$ cat config.mk
export PLATFORM = ihp-sg13g2
export DESIGN_NAME = gpu_net_tx_arbiter
export DESIGN_NICKNAME = d
export VERILOG_FILES = /design/src/rtl/gpu_net_pkg.sv /design/src/rtl/gpu_net_tx_arbiter_rr_pick.sv /design/src/rtl/gpu_net_tx_arbiter.sv
export SDC_FILE = /design/constraint.sdc
export NUM_CORES = 1
export LEC_CHECK = 0
export BUFFER_PORTS_ARGS = -buffer_cell sg13g2_buf_2
export CAP_MARGIN = 10
export CORE_MARGIN = 18
export CORE_UTILIZATION = 25
export CTS_CLUSTER_DIAMETER = 80
export CTS_CLUSTER_SIZE = 7
export DETAILED_ROUTE_END_ITERATION = 8
export PLACE_DENSITY = 0.54
export RECOVER_POWER = 100
export SYNTH_ARGS = -nofsm -noshare
export SYNTH_HDL_FRONTEND = slang
export SYNTH_SLANG_ARGS = --single-unit
$ cat constraint.sdc
create_clock -name ACLK -period 1.88 [get_ports ACLK]
set_clock_uncertainty 0.05 [all_clocks]
set_input_delay 0.282 -clock ACLK [delete_from_list [all_inputs] [get_ports ACLK]]
set_output_delay 0.282 -clock ACLK [all_outputs]
set_load 0.1 [all_outputs]
$ cat src/rtl/gpu_net_pkg.sv
// Shared flit format and arbiter state definitions for the GPU network interface.
package gpu_net_pkg;

    localparam int unsigned DEST_W    = 6;
    localparam int unsigned PAYLOAD_W = 10;
    localparam int unsigned FLIT_W    = 16;
    localparam int unsigned IDX_W     = 3;

    typedef enum logic [1:0] {
        ST_ARB   = 2'd0,
        ST_SEND  = 2'd1,
        ST_LOCAL = 2'd2
    } arb_state_t;

    function automatic logic [DEST_W-1:0] flit_dest(input logic [FLIT_W-1:0] flit);
        return flit[FLIT_W-1 -: DEST_W];
    endfunction

    function automatic logic [PAYLOAD_W-1:0] flit_payload(input logic [FLIT_W-1:0] flit);
        return flit[PAYLOAD_W-1:0];
    endfunction

endpackage

$ cat src/rtl/gpu_net_tx_arbiter_rr_pick.sv
// Combinational round-robin picker: first asserted request at or after ptr, wrapping at N.
module rr_pick
    import gpu_net_pkg::*;
#(
    parameter int unsigned N = 4
) (
    input  logic [N-1:0]     req,
    input  logic [IDX_W-1:0] ptr,
    output logic [N-1:0]     grant,
    output logic [IDX_W-1:0] idx,
    output logic             found
);

    int unsigned k;

    always_comb begin
        grant = '0;
        idx   = '0;
        found = 1'b0;
        k     = 0;
        for (int unsigned off = 0; off < N; off++) begin
            k = (32'(ptr) + off) % N;
            if (!found && req[k]) begin
                found    = 1'b1;
                grant[k] = 1'b1;
                idx      = IDX_W'(k);
            end
        end
    end

endmodule

$ cat src/rtl/gpu_net_tx_arbiter.sv
// Round-robin transmit arbiter for the GPU network port, with local loopback,
// stall timeout and debug transfer counters.
module gpu_net_tx_arbiter
    import gpu_net_pkg::*;
#(
    parameter int unsigned GPU_ID  = 5,
    parameter int unsigned N_REQ   = 4,
    parameter int unsigned TIMEOUT = 1023
) (
    input  logic                      ACLK,
    input  logic                      ARESET,
    input  logic [N_REQ-1:0]          req_valid,
    input  logic [FLIT_W*N_REQ-1:0]   req_data,
    output logic [N_REQ-1:0]          req_ready,
    output logic [FLIT_W-1:0]         net_data_out,
    output logic                      net_valid_out,
    input  logic                      net_ready_in,
    output logic [PAYLOAD_W-1:0]      local_data_out,
    output logic                      local_valid_out,
    output logic [IDX_W-1:0]          grant_id,
    output logic                      busy,
    output logic                      err_timeout,
    output logic [15:0]               sent_count,
    output logic [15:0]               drop_count
);

    arb_state_t         state;
    logic [IDX_W-1:0]   rr_ptr;
    logic [15:0]        wait_cnt;
    logic [N_REQ-1:0]   pick_grant;
    logic [IDX_W-1:0]   pick_idx;
    logic               pick_found;
    logic [FLIT_W-1:0]  pick_flit;
    logic [IDX_W:0]     ptr_inc;

    rr_pick #(.N(N_REQ)) u_pick (
        .req   (req_valid),
        .ptr   (rr_ptr),
        .grant (pick_grant),
        .idx   (pick_idx),
        .found (pick_found)
    );

    always_comb begin
        pick_flit = '0;
        for (int unsigned i = 0; i < N_REQ; i++) begin
            if (32'(pick_idx) == i) begin
                pick_flit = req_data[i*FLIT_W +: FLIT_W];
            end
        end
    end

    assign ptr_inc   = {1'b0, pick_idx} + (IDX_W+1)'(1);
    assign req_ready = (state == ST_ARB) ? pick_grant : '0;

    // net_data_out and local_data_out are separate registers so the network
    // word keeps its last value across loopback grants.
    always_ff @(posedge ACLK or posedge ARESET) begin
        if (ARESET) begin
            state           <= ST_ARB;
            rr_ptr          <= '0;
            wait_cnt        <= '0;
            net_data_out    <= '0;
            net_valid_out   <= 1'b0;
            local_data_out  <= '0;
            local_valid_out <= 1'b0;
            grant_id        <= '0;
            busy            <= 1'b0;
            err_timeout     <= 1'b0;
            sent_count      <= '0;
            drop_count      <= '0;
        end else begin
            local_valid_out <= 1'b0;
            case (state)
                ST_ARB: begin
                    if (pick_found) begin
                        grant_id <= pick_idx;
                        rr_ptr   <= (ptr_inc == (IDX_W+1)'(N_REQ)) ? '0 : ptr_inc[IDX_W-1:0];
                        wait_cnt <= '0;
                        busy     <= 1'b1;
                        if (flit_dest(pick_flit) == DEST_W'(GPU_ID)) begin
                            state           <= ST_LOCAL;
                            local_valid_out <= 1'b1;
                            local_data_out  <= flit_payload(pick_flit);
                        end else begin
                            state         <= ST_SEND;
                            net_valid_out <= 1'b1;
                            net_data_out  <= pick_flit;
                        end
                    end
                end
                ST_SEND: begin
                    if (net_ready_in) begin
                        sent_count    <= sent_count + 16'd1;
                        net_valid_out <= 1'b0;
                        busy          <= 1'b0;
                        state         <= ST_ARB;
                    end else if (wait_cnt == 16'(TIMEOUT)) begin
                        drop_count    <= drop_count + 16'd1;
                        err_timeout   <= 1'b1;
                        net_valid_out <= 1'b0;
                        busy          <= 1'b0;
                        state         <= ST_ARB;
                    end else begin
                        wait_cnt <= wait_cnt + 16'd1;
                    end
                end
                ST_LOCAL: begin
                    busy  <= 1'b0;
                    state <= ST_ARB;
                end
                default: begin
                    busy  <= 1'b0;
                    state <= ST_ARB;
                end
            endcase
        end
    end

endmodule
Word level (Yosys, flattened, before mapping)
Index checks and enable logic that the tools add are counted.
{"block": "totals", "regBits": 85, "inputBits": 71, "out_inout_bits": 69, "wordCells": 118}
{"block": "op_classes", "n_addsub": 7, "n_lt_le_gt_ge": 8, "n_eq_ne": 12, "muxes": 53, "bitwise_logic": 5, "reduce_logical": 21}
{"op": "16-bit two-way mux", "n": 7}
{"op": "16-bit by 1-bit adder with 16-bit output (second input constant)", "n": 3}
{"op": "16-bit case mux with 2 select lines", "n": 1}
{"op": "1-bit two-way mux", "n": 20}
{"op": "4-bit two-way mux", "n": 5}
{"op": "16-bit by 10-bit equality test with 1-bit output (second input constant)", "n": 1}
{"op": "2-bit by 3-bit < comparator with 1-bit output (second input constant)", "n": 4}
{"op": "2-bit two-way mux", "n": 6}
{"op": "4-bit bitwise OR", "n": 3}
{"op": "3-bit two-way mux", "n": 3}
{"op": "3-bit AND reduction", "n": 3}
{"op": "1-bit binary-select mux with 2-bit select", "n": 4}
{"op": "1-bit demux with 2-bit select", "n": 4}
{"op": "2-bit by 1-bit >= comparator with 1-bit output (second input constant)", "n": 4}
{"op": "2-bit != test (second input constant)", "n": 4}
{"op": "4-bit AND reduction", "n": 2}
{"op": "1-bit logical AND", "n": 7}
{"op": "3-bit by 2-bit equality test with 1-bit output (second input constant)", "n": 2}
{"op": "6-bit by 3-bit equality test with 1-bit output (second input constant)", "n": 1}
{"op": "2-bit AND reduction", "n": 3}
{"op": "2-bit adder (second input constant)", "n": 2}
{"op": "3-bit by 1-bit adder with 4-bit output (second input constant)", "n": 1}
{"op": "4-bit by 3-bit equality test with 1-bit output (second input constant)", "n": 1}
{"op": "1-bit case mux with 2 select lines", "n": 2}
{"op": "other kinds (10)", "n": 13}

Longest topological paths before layout
Gate-level depths: netlist of the first run.
{"block": "logic_depth", "word_depth": 21, "depth_mapped": 10, "ltp_nobuf": 7}

Hierarchy
From an unflattened synthesis of the first run, not the netlist that was laid out.
{"block": "hier_totals", "hier_cells": 418, "area_unflattened_um2": 8218.9}
{"module": "gpu_net_tx_arbiter", "n_inst": 1, "cells_per_inst": 385, "area_each_um2": 7901.4, "seq_area_each_um2": 4213.0}
{"module": "rr_pick", "n_inst": 1, "cells_per_inst": 33, "area_each_um2": 317.5, "seq_area_each_um2": 0.0}

Least setup slack after synthesis of the first run
Ideal clock, no wire load.
{"block": "synth_path", "path_kind": "input to output", "startpoint": "in req_valid[0]", "endpoint": "out req_ready[2]", "arrival_ns": 2.296, "required_ns": 1.548, "setup_slack_ns": -0.748, "cell_stages": 7, "n_path_buf": 2, "path_cell_list": "a21oi_1 o21ai_1 a21oi_1 buf_4 buf_1 inv_1 nor4_1"}
{"block": "synth_via", "elab_chain_len": 13, "elab_cells_between_ends": 25, "classes_between": "mux (16); bitwise (3); reduce/logical (6)"}
{"element": "start, declared", "line_no": "gpu_net_tx_arbiter.sv:12", "source": "input logic [N_REQ-1:0] req_valid,"}
{"element": "1-bit binary-select mux with 2-bit select", "line_no": "gpu_net_tx_arbiter_rr_pick.sv:23", "source": "if (!found && req[k]) begin"}
{"element": "1-bit two-way mux (implied by the code)", "line_no": "gpu_net_tx_arbiter_rr_pick.sv:23"}
{"element": "1-bit two-way mux", "line_no": "gpu_net_tx_arbiter_rr_pick.sv:23"}
{"element": "1-bit logical NOT", "line_no": "gpu_net_tx_arbiter_rr_pick.sv:23"}
{"element": "1-bit logical AND", "line_no": "gpu_net_tx_arbiter_rr_pick.sv:23"}
{"element": "1-bit two-way mux", "line_no": "gpu_net_tx_arbiter_rr_pick.sv:23"}
{"element": "1-bit logical NOT", "line_no": "gpu_net_tx_arbiter_rr_pick.sv:23"}
{"element": "1-bit logical AND", "line_no": "gpu_net_tx_arbiter_rr_pick.sv:23"}
{"element": "1-bit two-way mux", "line_no": "gpu_net_tx_arbiter_rr_pick.sv:23"}
{"element": "1-bit logical NOT", "line_no": "gpu_net_tx_arbiter_rr_pick.sv:23"}
{"element": "1-bit logical AND", "line_no": "gpu_net_tx_arbiter_rr_pick.sv:23"}
{"element": "4-bit two-way mux (*)", "line_no": "gpu_net_tx_arbiter_rr_pick.sv:23"}
{"element": "4-bit two-way mux (*)", "line_no": "gpu_net_tx_arbiter.sv:54", "source": "assign req_ready = (state == ST_ARB) ? pick_grant : '0;"}
{"element": "end, declared", "line_no": "gpu_net_tx_arbiter.sv:14", "source": "output logic [N_REQ-1:0] req_ready,"}
Every way passes the cells marked *; elsewhere a longest branch is shown, timed or not. The select of a mux whose other input is x is not followed.

Worst setup path in the final report of the first run
{"block": "layout_path", "startpoint": "reg rr_ptr[1]", "endpoint": "reg net_data_out[8]"}
{"block": "layout_via", "elab_chain_len": 20, "elab_cells_between_ends": 36, "classes_between": "add/sub (3); eq/ne (4); mux (20); bitwise (1); reduce/logical (8)"}
{"element": "start, declared", "line_no": "gpu_net_tx_arbiter.sv:28", "source": "logic [IDX_W-1:0] rr_ptr;"}
{"element": "start signal, assigned", "line_no": "gpu_net_tx_arbiter.sv:78", "source": "rr_ptr <= (ptr_inc == (IDX_W+1)'(N_REQ)) ? '0 : ptr_inc[IDX_W-1:0];"}
{"element": "branches (longest 20 deep; another with 2-bit by 1-bit adder with 2-bit output)"}
{"element": "end signal, assigned", "line_no": "gpu_net_tx_arbiter.sv:88", "source": "net_data_out <= pick_flit;"}
{"element": "end, declared", "line_no": "gpu_net_tx_arbiter.sv:15", "source": "output logic [FLIT_W-1:0] net_data_out,"}
Parallel ways; which one is timed is not known. The select of a mux whose other input is x is not followed.
A chain may end at the register's enable or synchronous reset.

==> impl_metrics.tcl, run 1 <==
set metrics [dict create \
    final_layout_size_suffix_gt1_frac 0.190 \
    setup.worst_path.end "net_data_out[8]" \
    via_per_inst 5.64 \
    timing.critical_path.from_type "flop" \
    setup_viol 0 \
    data_arrival_time_of_the_critical_path_ns 1.94 \
    synth_cell_type_count 31 \
    fmaxAchievable_mhz 553 \
    critical_path.startpoint "rr_ptr[1]" \
    grt_antenna_before_repair 0 \
    drv_fanout 1 \
    nFillCells 1887 \
    timing.reg2reg.worst_path_depth 10 \
    cts_buffer_depth 2 \
    final.period_utilization 0.962 \
    maxSlewHeadroom 0.809 \
    first_iter_violations 86 \
    die-area_mm2 0.0433 \
    tritoncts "built" \
    r2r_path_start "rr_ptr[1]" \
    vias 3142 \
    synth_top_area_cell "dfrbpq_1" \
    design_power_total_w 0.00774 \
    synthesis.area_mm2 0.00741 \
    synth-warning-count 1 \
    postSynthCellCount 351 \
    clk_pin_slew_ns 0.03 \
    place_hpwl_um 13300 \
    cp.required_ns 2.01 \
    maxSlewViolCount 0 \
    die_h_um 208 \
    area_delta_synth_final_pct 31.3 \
    min_period_ns 1.81 \
    worstPathMaxFanout 8 \
    route.final.wire_length_um 16100 \
    hp-class "in -> reg" \
    synth_sequential_area_ratio 0.555 \
    final-hold-violation-count 0 \
    avgRoutedWirePerCell_um 28.9 \
    cts_made_buffers 17 \
    setup.worst_path.end_class "flop" \
    status "complete, but fails checks" \
    capture_point_of_the_worst_reg_to_reg_path "net_data_out[8]" \
    place_congestion 0.582 \
    numPortBuffers 138 \
    p_per_area_mw_per_mm2 795 \
    synth_nets 422 \
    start_util 0.254 \
    vdd.ir_drop.worst_mv 7.34 \
    chipWidth_um 208 \
    core_area_mm2 0.0292 \
    post_synth_main_area_contributors "dfrbpq_1 (56%), mux4_1 (8.2%), mux2_1 (5.4%)" \
    yosysTopAreaCellShare 0.555 \
    drc 0 \
    overflow 0 \
    postSynthRegisterBits 84 \
    tap_cells 0 \
    fp_rows 45 \
    global_route.usage.total 0.0503 \
    criticalPathCategory "reg -> reg" \
    maximum_number_of_pins_on_one_net_before_global_route_repair 17 \
    antenna_violating_nets_post_route 0 \
    diodes_inserted 0 \
    failed_checks "fanout limit" \
    layout.nets 618 \
    drt_first_pass_iters 4 \
    drv_cap 0 \
    cts_num_sinks 84 \
    wire_length_of_the_first_global_routing_pass_um 24000 \
    post_dp_cell_area_mm2 0.00893 \
    htree_levels 4 \
    worstSkewPairLatency_ns 0.30 \
    timing_worst_slew_pin_value_ns 0.478 \
    leakagePower_nw 1280 \
    timing.reg2reg.setup_slack_ns 0.07 \
    stdcell_area_mm2 0.00973 \
    cts.root.buffer_cell "buf_8" \
    grt_pass1_vias 3434 \
    floorplan.io_pins 140 \
    synth_flop_cell "dfrbpq_1" \
    post_synth.cell_area_avg_um2 21.1 \
    min-delay-start "net_ready_in" \
]
[synthesized netlist by cell type (2+ instances only)]
library cell / number
dfrbpq_1: 84
inv_1: 28
xnor2_1: 26
nor2_1: 25
nand2_1: 24
mux2_1: 22
nand3_1: 17
xor2_1: 17
mux4_1: 16
o21ai_1: 15
nand4_1: 9
a21oi_1: 7
buf_1: 7
and2_1: 6
nand2b_1: 6
a21o_1: 5
and4_1: 5
nor3_1: 5
nor4_1: 5
a22oi_1: 4
and3_1: 4
nor2b_1: 3
buf_8: 2
or3_1: 2
[per-layer routing]
metal | wire, um | track usage | vias up
Metal1 | - | - | 1700
Metal2 | 8260 | 0.117 | 1418
Metal3 | 7690 | 0.0870 | 24
Metal4 | 136 | 0 | 0
Metal5 | 0 | 0 | -
[layout by cell type, fill, tap and decap left out, types with 2 or more instances in the layout]
master    instances
nand4_1           9
nor2b_1           3
nand2b_1          6
nor2_1           23
buf_4             2
a22oi_1           4
buf_1           106
nor4_1            4
dfrbpq_1         83
o21ai_1          15
inv_1            40
nand3_1          17
a21o_1            5
mux4_1           16
buf_2            73
a21oi_1           7
nand2_1          23
and3_1            4
buf_16           16
or3_1             2
and4_1            5
and2_1            6
nor3_1            5
nor2_2            2
mux2_1           22
buf_8             9
xnor2_1          26
xor2_1           17
[worst max-delay path, cell delays in order (launching register included)]
cell      delay [ns]
dfrbpq_2        0.21
mux2_1          0.17
a221oi_1        0.22
buf_8           0.13
buf_8           0.08
mux4_1          0.14
nand2b_1        0.13
o21ai_1         0.14
buf_2           0.15
buf_8           0.11
mux2_1          0.16
[registers in the layout, summed over array words and instances, names as in the netlist]
register / flops
drop_count: 16
net_data_out: 16
sent_count: 16
wait_cnt: 16
local_data_out: 10
grant_id: 2
rr_ptr: 2
state: 2
busy: 1
err_timeout: 1
local_valid_out: 1
net_valid_out: 1
[worst min path at each step]
stage | cells past startpoint | to | slack (ns)
5_1_grt | 3 | sent_count[0] | 0.12
3_3_place_gp | 1 | drop_count[15] | 0.22
2_1_floorplan | 1 | wait_cnt[15] | 0.22
6_report | 3 | sent_count[0] | 0.14
3_5_place_dp | 1 | sent_count[15] | 0.22
4_1_cts | 3 | sent_count[0] | 0.13
[stage by stage]
stage	TNS, ns	std cells	utilization	hold WS (ns)	setup slack [ns]
2_1_floorplan	-0.109	351	-	0.220	-0.109
3_3_place_gp	0	524	0.306	0.221	0.0465
3_5_place_dp	0	524	0.306	0.222	0.0168
4_1_cts	0	554	0.336	0.132	0.0403
5_1_grt	-0.0887	557	0.333	0.116	-0.0221
6_report	0	557	0.333	0.145	0.0710
[report_power, final]
group | switching, W | total, W | internal, W
Combinational | 0.00188 | 0.00271 | 0.000836
Sequential | 0.000177 | 0.00315 | 0.00298
Clock | 0.000584 | 0.00188 | 0.00129
[kinds of logic (layout without fill, tap and decap cells)]
group,count (synthesis),count (layout),synth area share
compound gates,32,32,0.0433
buf+inv,40,246,0.0431
xor+xnor,43,43,0.0842
simple gates,113,113,0.137
flops,84,84,0.555
other cells,1,1,0.000979
mux,38,38,0.136
[layout make-up]
| type | count | area (um^2) | share of cell area |
|---|---|---|---|
| timing repair buffer | 189 | 1650 | 0.169 |
| clock inverter | 12 | 65.3 | 0.00671 |
| sequential | 84 | 4120 | 0.423 |
| clock buffer | 17 | 749 | 0.0770 |
| tie | 1 | 7.26 | 0.000746 |
| inverter | 28 | 152 | 0.0157 |
| multi-input combinational | 226 | 2990 | 0.308 |
[timing repair]
action                                  in CTS  in global routing
endpoints found under the setup margin       3                  6
setup buffers                                1                  3
resized for setup                            9                  5
pin swaps                                    1                  4
hold buffers                                 0                  0
No activity file was read; power rests on OpenSTA's default activity.
==> run 2, diff against run 1 <==
- CORE_UTILIZATION: 25 -> 48
- PLACE_DENSITY: 0.54 -> 0.86
- SYNTH_HIERARCHICAL: not set -> 1
==> impl_metrics.tcl, run 2 <==
set metrics [dict create \
    status "complete, but fails checks" \
    failed_checks "fanout limit" \
    slowest_cell_on_crit_path "mux4_1" \
    global_route.usage.total 0.0832 \
    place_congestion 0.621 \
    cts.root.buffer_cell "buf_4" \
    maximum_number_of_pins_on_one_net_before_global_route_repair 17 \
    synthesis.area_mm2 0.00814 \
    drv_fanout 1 \
    avgRoutedWirePerCell_um 26.9 \
    grt_antenna_before_repair 0 \
    antenna_violating_nets_post_route 0 \
    floorplan.io_pins 140 \
    grt_setup_unrepaired "yes" \
    maxSlewViolCount 0 \
    hp-class "in -> reg" \
    timing.critical_path.from_type "flop" \
    vdd.ir_drop.worst_mv 6.82 \
    chipWidth_um 166 \
    design_power_total_w 0.00701 \
    die_h_um 166 \
    layout.nets 683 \
    final.period_utilization 0.951 \
    p_per_area_mw_per_mm2 704 \
    timing.reg2reg.worst_path_depth 11 \
    fmaxAchievable_mhz 560 \
    r2r_path_start "rr_ptr[0]" \
    tritoncts "built" \
    data_arrival_time_of_the_critical_path_ns 1.95 \
    grt_pass1_vias 3877 \
    area_delta_synth_final_pct 22.3 \
    start_util 0.489 \
    overflow 0 \
    via_per_inst 5.98 \
    worst_hold_path.num_cells 3 \
    numPortBuffers 139 \
    final_layout_size_suffix_gt1_frac 0.171 \
    synth-warning-count 4 \
    finalHoldWorstSlack_ns 0.143 \
    leakagePower_nw 479 \
    postSynthCellCount 415 \
    diodes_inserted 0 \
    cp_peak_stage_delay_ns 0.24 \
    core_area_mm2 0.0167 \
    holdBufCountCts 0 \
    final-hold-violation-count 0 \
    cts_buffer_depth 2 \
    capture_point_of_the_worst_reg_to_reg_path "local_data_out[1]" \
    commonest_cells_after_routing_fill_and_taps_aside "buf_1 (122), dfrbpq_1 (83), buf_2 (77)" \
    tap_cells 0 \
    route.final.wire_length_um 16700 \
    place_hpwl_um 13700 \
    cts_made_buffers 17 \
    layout.cells.most_common "buf_1" \
    setup_viol 0 \
    maxSlewHeadroom 0.821 \
    post_synth.cell_area_avg_um2 19.6 \
    critical_path_depth 11 \
    worstSkewPairLatency_ns 0.33 \
    setup-tns-final_ns 0 \
    die-area_mm2 0.0276 \
    drt_first_pass_iters 4 \
    fp_rows 34 \
    wire_length_of_the_first_global_routing_pass_um 26500 \
    vias 3714 \
    cts_num_sinks 85 \
    worstPathMaxFanout 8 \
    final-instance-count-excl-fill 621 \
    cp_cell_sequence "nand2b_1 -> o21ai_1 -> a221oi_1 -> buf_2 -> buf_16 -> mux4_1 -> nor2_2 -> nand4_1 -> or2_1 -> buf_2 -> mux2_1" \
    min-delay-start "net_ready_in" \
    criticalPathCategory "reg -> reg" \
    drv_cap 0 \
    cp_common_cell "buf_2" \
    worst_path_top_cell_family_by_delay "simple AND/OR/NAND/NOR gates" \
    critical_path.startpoint "rr_ptr[0]" \
    final_util 0.598 \
    htree_levels 4 \
    worstHoldEndpoint "sent_count[0]" \
    drc 0 \
    clk_pin_slew_ns 0.03 \
    timing_worst_slew_pin_value_ns 0.449 \
    cp.required_ns 2.05 \
    setup.worst_path.end_class "flop" \
    dp.cells 584 \
    critical_path.n_buffers_inverters 3 \
    synth_nets 486 \
    first_iter_violations 141 \
    min_period_ns 1.79 \
    timing.reg2reg.setup_slack_ns 0.09 \
]
-- run 2: cell types whose count changed in the layout (fill, tap and decap cells not counted), moves of 4 or more --
| cell | before | now |
|---|---|---|
| a21oi_1 | 7 | 20 |
| nor2_1 | 23 | 17 |
| xor2_1 | 17 | 7 |
| xnor2_1 | 26 | 30 |
| buf_8 | 9 | 18 |
| buf_16 | 16 | 1 |
| and2_1 | 6 | 21 |
| buf_2 | 73 | 77 |
| inv_1 | 40 | 36 |
| nand4_1 | 9 | 21 |
| buf_1 | 106 | 122 |
| a22oi_1 | 4 | 8 |
| o21ai_1 | 15 | 25 |
-- run 2: worst max path at each step --
stage	to	slack [ns]
floorplan	local_data_out[0]	-0.16
global placement	local_data_out[5]	-0.05
detailed placement	local_data_out[3]	-0.09
CTS	local_data_out[3]	0.04
global route	local_data_out[4]	-0.06
finish	local_data_out[1]	0.09
-- run 2: timing repair --
action                                  CTS  global route
setup buffers                             0             9
endpoints found under the setup margin    0            24
resized for setup                         0             8
-- run 2: power by group --
part	switching [W]	total (W)	internal, W
Sequential	0.000176	0.00316	0.00298
Clock	0.000450	0.00111	0.000659
Combinational	0.00187	0.00275	0.000877
Total	0.00250	0.00701	0.00451
-- run 2: per-layer routing --
metal	GRT usage	routed length, um	vias up
Metal2	0.206	8410	1684
Metal1	-	-	1947
Metal4	0.00180	461	2
Metal5	0	5	-
Metal3	0.133	7840	81
-- run 2: final cells by class --
class / instances / area, um^2
fillers: 871 / 6700
repair buffers: 203 / 1690
inverters: 27 / 161
flip-flops and latches: 85 / 4170
clock inverters: 11 / 59.9
clock buffers: 17 / 392
tie cells: 1 / 7.26
multi-input cells: 277 / 3480
-- run 2: metrics by stage --
stage	area, um^2	worst slack [ns]
6_report	9960	0.0930
3_3_place_gp	9560	-0.0491
4_1_cts	10000	0.0432
5_1_grt	9960	-0.0626
3_5_place_dp	9560	-0.0947
2_1_floorplan	8160	-0.157
-- run 2: worst reg2reg max path: cells and delay by family (launching register included) --
kind / cells / stage delay, ns
multiplexers: 2 / 0.37
buffers and inverters: 3 / 0.34
AND/OR/NAND/NOR: 4 / 0.53
flip-flops: 1 / 0.19
AO/OA/AOI/OAI: 2 / 0.20
==> run 3, diff against run 2 <==
- PLACE_DENSITY: 0.86 -> 0.82
==> impl_metrics.tcl, run 3 (synthesis results as in run 2) <==
set metrics [dict create \
    clk_pin_slew_ns 0.04 \
    nFillCells 861 \
    globalRoutemetal4Util 0.000491 \
    diodes_inserted 0 \
    final_util 0.599 \
    global_route.usage.metal2 0.196 \
    antenna_violating_nets_post_route 0 \
    chipWidth_um 166 \
    place_hpwl_um 13300 \
    cts_buffer_depth 2 \
    worstSkewPairLatency_ns 0.34 \
    leakagePower_nw 482 \
    grt_antenna_before_repair 0 \
    p_per_area_mw_per_mm2 704 \
    maximum_number_of_pins_on_one_net_before_global_route_repair 17 \
    setup_viol 0 \
    commonest_cells_after_routing_fill_and_taps_aside "buf_1 (124), dfrbpq_1 (83), buf_2 (77)" \
    criticalPathCategory "reg -> reg" \
    tritoncts "built" \
    data_arrival_time_of_the_critical_path_ns 1.99 \
    final-hold-violation-count 0 \
    worstPathMaxFanout 8 \
    cts_num_sinks 85 \
    cp_cell_sequence "nand2b_2 -> o21ai_1 -> a221oi_1 -> buf_2 -> buf_16 -> mux4_1 -> nor2_2 -> nand4_1 -> or2_1 -> buf_8 -> mux2_1" \
    p_switching_w 0.00251 \
    setup.worst_path.end_class "flop" \
    critical_path.n_buffers_inverters 3 \
    seqPwrFrac 0.450 \
    comb_power_share 0.389 \
    core_area_mm2 0.0167 \
    overflow 0 \
    power_report.internal_total_w 0.00452 \
    final_layout_size_suffix_gt1_frac 0.170 \
    die_h_um 166 \
    hp-class "in -> reg" \
    global_route.usage.total 0.0812 \
    fp_rows 34 \
    die-area_mm2 0.0276 \
    slowest_cell_on_crit_path "mux4_1" \
    cp_peak_stage_delay_ns 0.24 \
    groute.layer.metal3.usage 0.135 \
    area_delta_synth_final_pct 22.6 \
    failed_checks "fanout limit" \
    grt_setup_unrepaired "yes" \
    cp.required_ns 2.05 \
    setup-tns-final_ns 0 \
    holdBufCountCts 0 \
    timing.critical_path.from_type "flop" \
    start_util 0.489 \
    p_clk_frac 0.160 \
    htree_levels 4 \
    tap_cells 0 \
    drt_first_pass_iters 4 \
    drv_cap 0 \
    worst_path_top_cell_family_by_delay "simple AND/OR/NAND/NOR gates" \
    fmaxAchievable_mhz 548 \
    layout.cells.most_common "buf_1" \
    cts_made_buffers 17 \
    drc 0 \
    power.share.switching 0.357 \
    grt_pass1_vias 3878 \
    maxSlewViolCount 0 \
    maxSlewHeadroom 0.823 \
    first_iter_violations 170 \
    min_period_ns 1.83 \
    cts.root.buffer_cell "buf_4" \
    vias 3770 \
    drv_fanout 1 \
    numPortBuffers 139 \
    via_per_inst 6.05 \
    place_congestion 0.654 \
    busiest_layer "Metal2" \
    vdd.ir_drop.worst_mv 7.70 \
    route.final.wire_length_um 16500 \
    avgRoutedWirePerCell_um 26.5 \
    layout.nets 685 \
    wire_length_of_the_first_global_routing_pass_um 25900 \
    floorplan.io_pins 140 \
    status "complete, but fails checks" \
    timing_worst_slew_pin_value_ns 0.445 \
    final.period_utilization 0.971 \
]
## run 3: changes by cell type in the layout (fill, tap and decap cells not counted)
cell	previous run	this run
buf_8	18	19
buf_4	2	1
buf_1	122	124
nand2b_1	8	7
nand2b_2	0	1
inv_1	36	37
inv_2	1	0
## run 3: final timing paths
path | slack (ns) | depth (start not counted) | end | from
worst max-delay path | 0.05 | 11 | local_data_out[8] | rr_ptr[0]
worst min-delay path | 0.15 | 3 | sent_count[0] | net_ready_in
worst max register to register | 0.05 | 11 | local_data_out[8] | rr_ptr[0]
worst min register to register | 0.23 | 1 | drop_count[15] | drop_count[15]
max in group asynchronous | 1.02 | 4 | net_data_out[14] | ARESET
min in group asynchronous | 0.23 | 2 | net_data_out[8] | ARESET
## run 3: layout make-up
class	instances	area, um^2	share of cell area
Sequential cell	85	4170	0.417
Multi-Input combinational cell	277	3480	0.349
Timing Repair Buffer	205	1710	0.172
Clock buffer	17	392	0.0393
Inverter	27	160	0.0160
Clock inverter	11	59.9	0.00600
Tie cell	1	7.26	0.000727
## run 3: worst reg2reg max path, stage by stage, from the launching register on
cell	delay, ns
dfrbpq_2	0.19
nand2b_2	0.09
o21ai_1	0.05
a221oi_1	0.15
buf_2	0.14
buf_16	0.09
mux4_1	0.25
nor2_2	0.07
nand4_1	0.17
or2_1	0.20
buf_8	0.11
mux2_1	0.14
## run 3: layer usage
metal,wire length [um],part of all wire
Metal3,7850,0.48
Metal2,8280,0.50
Metal4,370,0.022
Metal5,0,0
## run 3: power by group through the flow
stage | combinational [W] | sequential, W | clock, W
2_1_floorplan | 0.00117 | 0.00421 | 0
3_3_place_gp | 0.00274 | 0.00317 | 0
3_5_place_dp | 0.00279 | 0.00319 | 0
4_1_cts | 0.00279 | 0.00317 | 0.00116
5_1_grt | 0.00289 | 0.00320 | 0.00123
6_report | 0.00273 | 0.00317 | 0.00113
## run 3: what timing repair did
item	4_1_cts	5_1_grt
gates resized for setup	1	6
pin swaps	0	4
endpoints found under the setup margin	6	24
setup buffers	0	5
## run 3: stage by stage
stage                     power [W]  std cells  worst slack, ns  area [um^2]  hold slack, ns
after floorplan             0.00538        415           -0.157         8160           0.216
after global placement      0.00591        590          -0.0417         9600           0.219
after detailed placement    0.00598        590           -0.124         9600           0.229
after CTS                   0.00712        618           0.0155        10100           0.127
after global routing        0.00732        623          -0.0500         9980           0.146
final                       0.00703        623           0.0541         9980           0.151
